### config.mk
export PLATFORM = asap7
export DESIGN_NAME = lct_l1a_window_match
export DESIGN_NICKNAME = d
export VERILOG_FILES = /design/src/rtl/lct_l1a_window_match_pkg.sv /design/src/rtl/lct_l1a_window_match_sat_counter.sv /design/src/rtl/lct_l1a_window_match.sv
export SDC_FILE = /design/constraint.sdc
export NUM_CORES = 1
export LEC_CHECK = 0
export ABC_AREA = 1
export BUFFER_PORTS_ARGS = -buffer_cell BUFx4_ASAP7_75t_R
export CORE_MARGIN = 1.5
export CORE_UTILIZATION = 58
export CORNER = BC
export CTS_CLUSTER_SIZE = 28
export DETAILED_ROUTE_END_ITERATION = 16
export PLACE_DENSITY = 0.8
export SYNTH_ARGS = -nofsm -noshare
export SYNTH_HDL_FRONTEND = slang
export SYNTH_SLANG_ARGS = --single-unit
### constraint.sdc
# times in ps, capacitances in fF
create_clock -name CLK -period 240 [get_ports CLK]
set_input_delay 12 -clock CLK [delete_from_list [all_inputs] [get_ports CLK]]
set_output_delay 12 -clock CLK [all_outputs]
set_load 5 [all_outputs]
### src/rtl/lct_l1a_window_match_pkg.sv
// Shared L1A-match definitions: FSM state encoding and the window-length width, which also
// sets the address width of the upstream 16-deep LCT delay line.
package lct_l1a_window_match_pkg;

  localparam int unsigned WinLenW = 4;

  typedef enum logic [0:0] {
    StIdle = 1'b0,
    StOpen = 1'b1
  } state_e;

endpackage

### src/rtl/lct_l1a_window_match_sat_counter.sv
// Saturating event counter with synchronous clear; clear wins over increment, CE freezes it.
module sat_counter #(
  parameter int unsigned W = 12
) (
  input  logic         CLK,
  input  logic         RST_N,
  input  logic         CE,
  input  logic         CLR,
  input  logic         INC,
  output logic [W-1:0] Q
);

  logic [W-1:0] q_q;

  always_ff @(posedge CLK) begin
    if (!RST_N) begin
      q_q <= '0;
    end else if (CE) begin
      if (CLR) begin
        q_q <= '0;
      end else if (INC && (q_q != {W{1'b1}})) begin
        q_q <= q_q + W'(1);
      end
    end
  end

  assign Q = q_q;

endmodule

### src/rtl/lct_l1a_window_match.sv
// Opens a programmable coincidence window per delayed LCT and classifies each L1A / window
// outcome into registered one-clock pulses plus saturating status counters.
module lct_l1a_window_match
  import lct_l1a_window_match_pkg::*;
#(
  parameter int unsigned CNT_W = 12
) (
  input  logic               CLK,
  input  logic               RST_N,
  input  logic               CE,
  input  logic               LCT_DLY,
  input  logic               L1A,
  input  logic [WinLenW-1:0] WIN_LEN,
  input  logic               CNT_CLR,
  output logic               WIN_OPEN,
  output logic               L1A_MATCH,
  output logic               L1A_NOMATCH,
  output logic               LCT_MISS,
  output logic               LCT_OVL,
  output logic [CNT_W-1:0]   MATCH_CNT,
  output logic [CNT_W-1:0]   NOMATCH_CNT,
  output logic [CNT_W-1:0]   MISS_CNT
);

  state_e             state_q, state_d;
  logic [WinLenW-1:0] wcnt_q, wcnt_d;
  logic               match_q, match_d;
  logic               nomatch_q, nomatch_d;
  logic               miss_q, miss_d;
  logic               ovl_q, ovl_d;

  always_ff @(posedge CLK) begin
    if (!RST_N) begin
      state_q   <= StIdle;
      wcnt_q    <= '0;
      match_q   <= 1'b0;
      nomatch_q <= 1'b0;
      miss_q    <= 1'b0;
      ovl_q     <= 1'b0;
    end else begin
      state_q   <= state_d;
      wcnt_q    <= wcnt_d;
      match_q   <= match_d;
      nomatch_q <= nomatch_d;
      miss_q    <= miss_d;
      ovl_q     <= ovl_d;
    end
  end

  // Pulses default to 0 every clock, so a frozen (CE=0) cycle registers all-zero pulses.
  always_comb begin
    state_d   = state_q;
    wcnt_d    = wcnt_q;
    match_d   = 1'b0;
    nomatch_d = 1'b0;
    miss_d    = 1'b0;
    ovl_d     = 1'b0;
    if (CE) begin
      unique case (state_q)
        StIdle: begin
          if (LCT_DLY) begin
            if (L1A) begin
              match_d = 1'b1;
            end else if (WIN_LEN == '0) begin
              miss_d = 1'b1;
            end else begin
              wcnt_d  = WIN_LEN;
              state_d = StOpen;
            end
          end else if (L1A) begin
            nomatch_d = 1'b1;
          end
        end
        StOpen: begin
          // A second LCT never restarts or extends the running window.
          ovl_d = LCT_DLY;
          if (L1A) begin
            match_d = 1'b1;
            state_d = StIdle;
          end else if (wcnt_q == WinLenW'(1)) begin
            miss_d  = 1'b1;
            state_d = StIdle;
          end else begin
            wcnt_d = wcnt_q - WinLenW'(1);
          end
        end
        default: state_d = StIdle;
      endcase
    end
  end

  assign WIN_OPEN    = (state_q == StOpen);
  assign L1A_MATCH   = match_q;
  assign L1A_NOMATCH = nomatch_q;
  assign LCT_MISS    = miss_q;
  assign LCT_OVL     = ovl_q;

  // Counters take the next-state pulse so they step on the same edge the pulse registers.
  sat_counter #(.W(CNT_W)) u_match_cnt (
    .CLK   (CLK),
    .RST_N (RST_N),
    .CE    (CE),
    .CLR   (CNT_CLR),
    .INC   (match_d),
    .Q     (MATCH_CNT)
  );

  sat_counter #(.W(CNT_W)) u_nomatch_cnt (
    .CLK   (CLK),
    .RST_N (RST_N),
    .CE    (CE),
    .CLR   (CNT_CLR),
    .INC   (nomatch_d),
    .Q     (NOMATCH_CNT)
  );

  sat_counter #(.W(CNT_W)) u_miss_cnt (
    .CLK   (CLK),
    .RST_N (RST_N),
    .CE    (CE),
    .CLR   (CNT_CLR),
    .INC   (miss_d),
    .Q     (MISS_CNT)
  );

endmodule

==> Word-level counts from Yosys, hierarchy flattened <==
Cells that the tools add are included.
{ "classes": {"addsub": 4, "n_eq_ne": 9, "muxes": 32, "bitwise": 1, "n_reduce_logical": 12} }
{ "ops": {"columns": ["cell", "n"], "rows": [
  ["$mux W12", 6],
  ["$add A12 B1 Y12 const B", 3],
  ["$ne A12 B12 Y1 const B", 3],
  ["$mux W4", 5],
  ["$mux W1", 17],
  ["$ne A2 B2 Y1 const B", 5],
  ["$pmux W4 S2", 1],
  ["$pmux W1 S2", 3],
  ["$reduce_and A2 Y1", 3],
  ["$reduce_and A6 Y1", 1],
  ["$reduce_bool A2 Y1", 3],
  ["$eq A4 B1 Y1 const B", 1],
  ["$logic_not A4 Y1", 1],
  ["$sub A4 B1 Y4 const B", 1],
  ["$logic_and A1 B1 Y1", 3],
  ["$reduce_and A3 Y1", 1],
  ["$not A1 Y1", 1]
]} }
{ "word_totals": {"ff_bits": 45, "inputBits": 10} }

==> Logic depth before layout (Yosys ltp) <==
{ "logic_depth": {"depth_word": 9, "ltp_mapped": 10, "depth_no_buf": 9} }

==> Cells and area by module <==
From an unflattened synthesis, not the netlist that was laid out.
{ "unflattened": {"hier_cells": 423, "area_unflattened_um2": 47.779} }
{ "by_module_without_submodules": {"columns": ["module", "n_inst", "cells_each", "area_each_um2", "seq_area_each_um2"], "rows": [
  ["sat_counter", 3, 116, 12.874, 3.499],
  ["lct_l1a_window_match", 1, 75, 9.156, 2.624]
]} }

==> Worst setup path before layout <==
OpenSTA, ideal clock, no wires.
{ "synth_path": {"path_kind": "register -> register", "from": "register u_match_cnt.q_q[0], in the netlist u_match_cnt.Q[0]", "to": "register u_match_cnt.q_q[0], in the netlist u_match_cnt.Q[0]", "arrival_ps": 172.4, "required_time_ps": 224.6, "setup_slack_ps": 52.2, "stages_incl_launch_ff": 9, "cell_sequence": "DFFHQNx1 NOR2x2 NAND2x2 NOR2x2 AND2x2 AOI21x1 BUFx6f OAI21x1 NOR2x1"} }
{ "synth_via": {"elab_chain_len": 4} }
{ "synth_lines": {"columns": ["element", "line", "source"], "rows": [
  ["from (decl)", "lct_l1a_window_match_sat_counter.sv:13", "logic [W-1:0] q_q;"],
  ["from (signal assigned)", "lct_l1a_window_match_sat_counter.sv:22", "q_q <= q_q + W'(1);"],
  ["branches (longest 4 deep; another with $add A12 B1 Y12)", null, null]
]} }
Parallel ways; which one is timed is not known. The select of a mux whose other input is x is not followed.
A chain may end at the register's enable or synchronous reset.

==> Worst setup path in the final report <==
{ "layout_path": {"from": "register u_match_cnt.q_q[0], in the netlist u_match_cnt.Q[0]", "to": "register u_match_cnt.q_q[7], in the netlist u_match_cnt.Q[7]"} }
Same word-level chain as after synthesis.

==> impl_results.md <==
- First-pass GRT wire length: 1370 µm
- ANT nets after route: 0
- Cts bufs inserted: 5
- Switching pwr: around 160 µW
- TritonCTS clock tree: done
- Dpl cell area: 52.6 µm²
- # H-tree levels: 2
- Clock power share: roughly 26%
- Highest-count cells in the layout ignoring fill and taps: 70 x NOR2x1, 70 x NAND2x1, 56 x INVx1, 50 x BUFx4, 45 x DFFHQNx1
- CP Capture Type: flip-flop
- Hold Path Class: in2reg
- Share of cells above drive strength 1: around 27%
- Vias in the first global route: 3,174
- VDD IR max: 0.00287 V
- Wirelength per Cell: 1.53 µm
- Clock transition at path regs: just under 30 ps
- CTS Sinks: 45
- Placer Congestion: 0.529
- TNS Setup: 0 ps
- Ports: slightly above 50
- Post-synthesis area per instance: 0.114 µm²
- Max-Cap Viols: 0
- Hold Violations, Final: 0
- Area of the mapped netlist: ~46 µm²
- Post-synthesis sequential area ratio: 28.3%
- Routed WL: a little over 800 µm
- Slew margin rel.: 64.0%
- Worst Max-Slew Pin Slew: approximately 120 ps
- Status: finished, final reports clean
- Post-Route Utilization: 69.6%
- Ys Warns: 1
- Period utilization: 90.0%
- Total power draw: 527 µW
- Cell variety after synth: 23
- Final Net Count: approximately 470
- Number of port buffers: 50
- Area added between synthesis and finish: 15.5%
- DIE AREA: 143 µm²
- Setup Fix Bufs, Post-CTS: 0
- Pins Over Slew Limit: 0
- Core area: 77.0 µm²
- Final HPWL DP: 637 µm
- Largest net degree at the start of global routing: 18
- Filler cell count: roughly 460
- Row count: 32
- Post-route setup slack: 23.9 ps
- Combinational power share: 18.6%
- Power Density: 9840 mW/mm²
- Via count: roughly 3,200
- Critical path class: reg2reg
- Height of the die: 11.9 µm
- Vias per cell: 6.08
- Clock latency on the worst-skew pair: 41 ps
- Net Sw Frac: 29.6%
- Cell Int Power: roughly 370 µW
- First-pass detailed-route iteration total: 3
- CTS Buffer Depth: 2
- Crit path max fanout: 10
- Mapped Cells: 406
- CP required: approximately 270 ps
- Sequential Power Share: between 50% and 60%
- Starting Density: between 60% and 70%
- Worst Path Arrival: 245 ps
- Setup violators final: 0
- Clock skew: 3.38 ps
- Clock root buffer: BUFx2
- RSZ-0062 raised after global routing: no
- Grt total ovfl: 0
- Syn_nets: 416
- Die Wd: 11.9 µm
- Pleak: between 0.03 and 0.04 µW
- Number of diodes: 0
- Design Area, Final: 53.6 µm²
- GRT Total Usage: 7.36%
- Fmax: 4630 MHz
- Post-place setup slack: 28.8 ps
- DRT iter0 DRCs: 34
- DRC errors left: 0
- Type of origin of the critical path: flip-flop
- Fin crit period: approximately 220 ps
- Yosys reg bits: 45
-- metal layers --
layer  wire (µm)  global-route usage (%)
M2           320                    16.1
M3           396                    15.2
M4            56                    2.35
M5            34                    1.95
M6             0                       0
M7             0                       0
-- metrics by stage --
step                      cells  hold WS [ps]
final                       526          1.28
after global routing        526         0.558
after CTS                   526         0.280
after detailed placement    513          32.1
after global placement      513          31.9
after floorplan             406          12.1
-- final cells by class --
class,instances,area [µm²],area share (%)
multi-input cells,288,29.3,54.7
flip-flops and latches,45,13.1,24.5
repair buffers,62,6.08,11.4
inverters,59,2.62,4.90
well taps,64,1.87,3.48
clock buffers,8,0.583,1.09
-- synth_stat cells --
| cell type | count | area, µm² |
|---|---|---|
| NAND3x1 | 4 | 0.642 |
| BUFx3 | 3 | 0.262 |
| XOR2x2 | 11 | 1.76 |
| NOR2x2 | 5 | 0.729 |
| OR2x2 | 2 | 0.175 |
| XNOR2x2 | 2 | 0.321 |
| AND2x2 | 18 | 1.57 |
| NAND2x2 | 3 | 0.437 |
| AO21x1 | 16 | 1.40 |
| NOR2x1 | 70 | 6.12 |
| INVx2 | 3 | 0.175 |
| NOR3x1 | 5 | 0.802 |
| AOI21x1 | 43 | 5.02 |
| OAI21x1 | 20 | 2.33 |
| NAND2x1 | 70 | 6.12 |
| AND3x1 | 6 | 0.525 |
| OA21x2 | 11 | 1.12 |
| BUFx6f | 4 | 0.583 |
| OR3x1 | 1 | 0.0875 |
| DFFHQNx1 | 45 | 13.1 |
| BUFx2 | 7 | 0.510 |
| INVx1 | 56 | 2.45 |
| AND4x1 | 1 | 0.102 |
-- state kept, by name, indices dropped and copies added, names as in the netlist --
| signal | cells |
|---|---|
| wcnt_q | 4 |
| LCT_MISS | 1 |
| L1A_NOMATCH | 1 |
| L1A_MATCH | 1 |
| u_match_cnt.Q | 12 |
| u_nomatch_cnt.Q | 12 |
| u_miss_cnt.Q | 12 |
| LCT_OVL | 1 |
| WIN_OPEN | 1 |
-- cells by family after synthesis --
| family | count (synthesis) | synth area share, % |
|---|---|---|
| and+or+nand+nor | 185 | 37.3 |
| xor gates and xnor gates | 13 | 4.50 |
| DFF | 45 | 28.3 |
| buffers and inverters | 73 | 8.58 |
| AOI/OAI and AO/OA | 90 | 21.3 |
-- what timing repair did --
item / in CTS / in global routing
hold buffers: 5 / 0
resized for setup: 0 / 0
hold endpoints to repair: 11 / 0
-- power groups by stage --
stage	Sequential, µW	Clock, µW	Combinational [µW]
2_1_floorplan	304	0	81.6
3_3_place_gp	305	0	96.7
3_5_place_dp	306	0	97.3
4_1_cts	294	137	98.9
5_1_grt	295	145	103
6_report	294	134	98.2
-- worst max-delay path, stage by stage (launching register included) --
cell and delay [ps]:
DFFHQNx1 52, NOR2x2 20, NAND2x2 22, NOR2x2 20
AND2x2 23, AOI21x1 39, OAI21x1 14, AOI21x1 10
-- final timing paths --
check / slack [ps] / to / startpoint / depth (start not counted)
worst min-delay path: 1 / LCT_MISS / L1A / 4
worst min register to register: 38 / u_match_cnt.Q[11] / u_match_cnt.Q[11] / 1
worst max-delay path: 24 / u_match_cnt.Q[7] / u_match_cnt.Q[0] / 7
worst max register to register: 24 / u_match_cnt.Q[7] / u_match_cnt.Q[0] / 7
(Power assumes the default switching activity.)
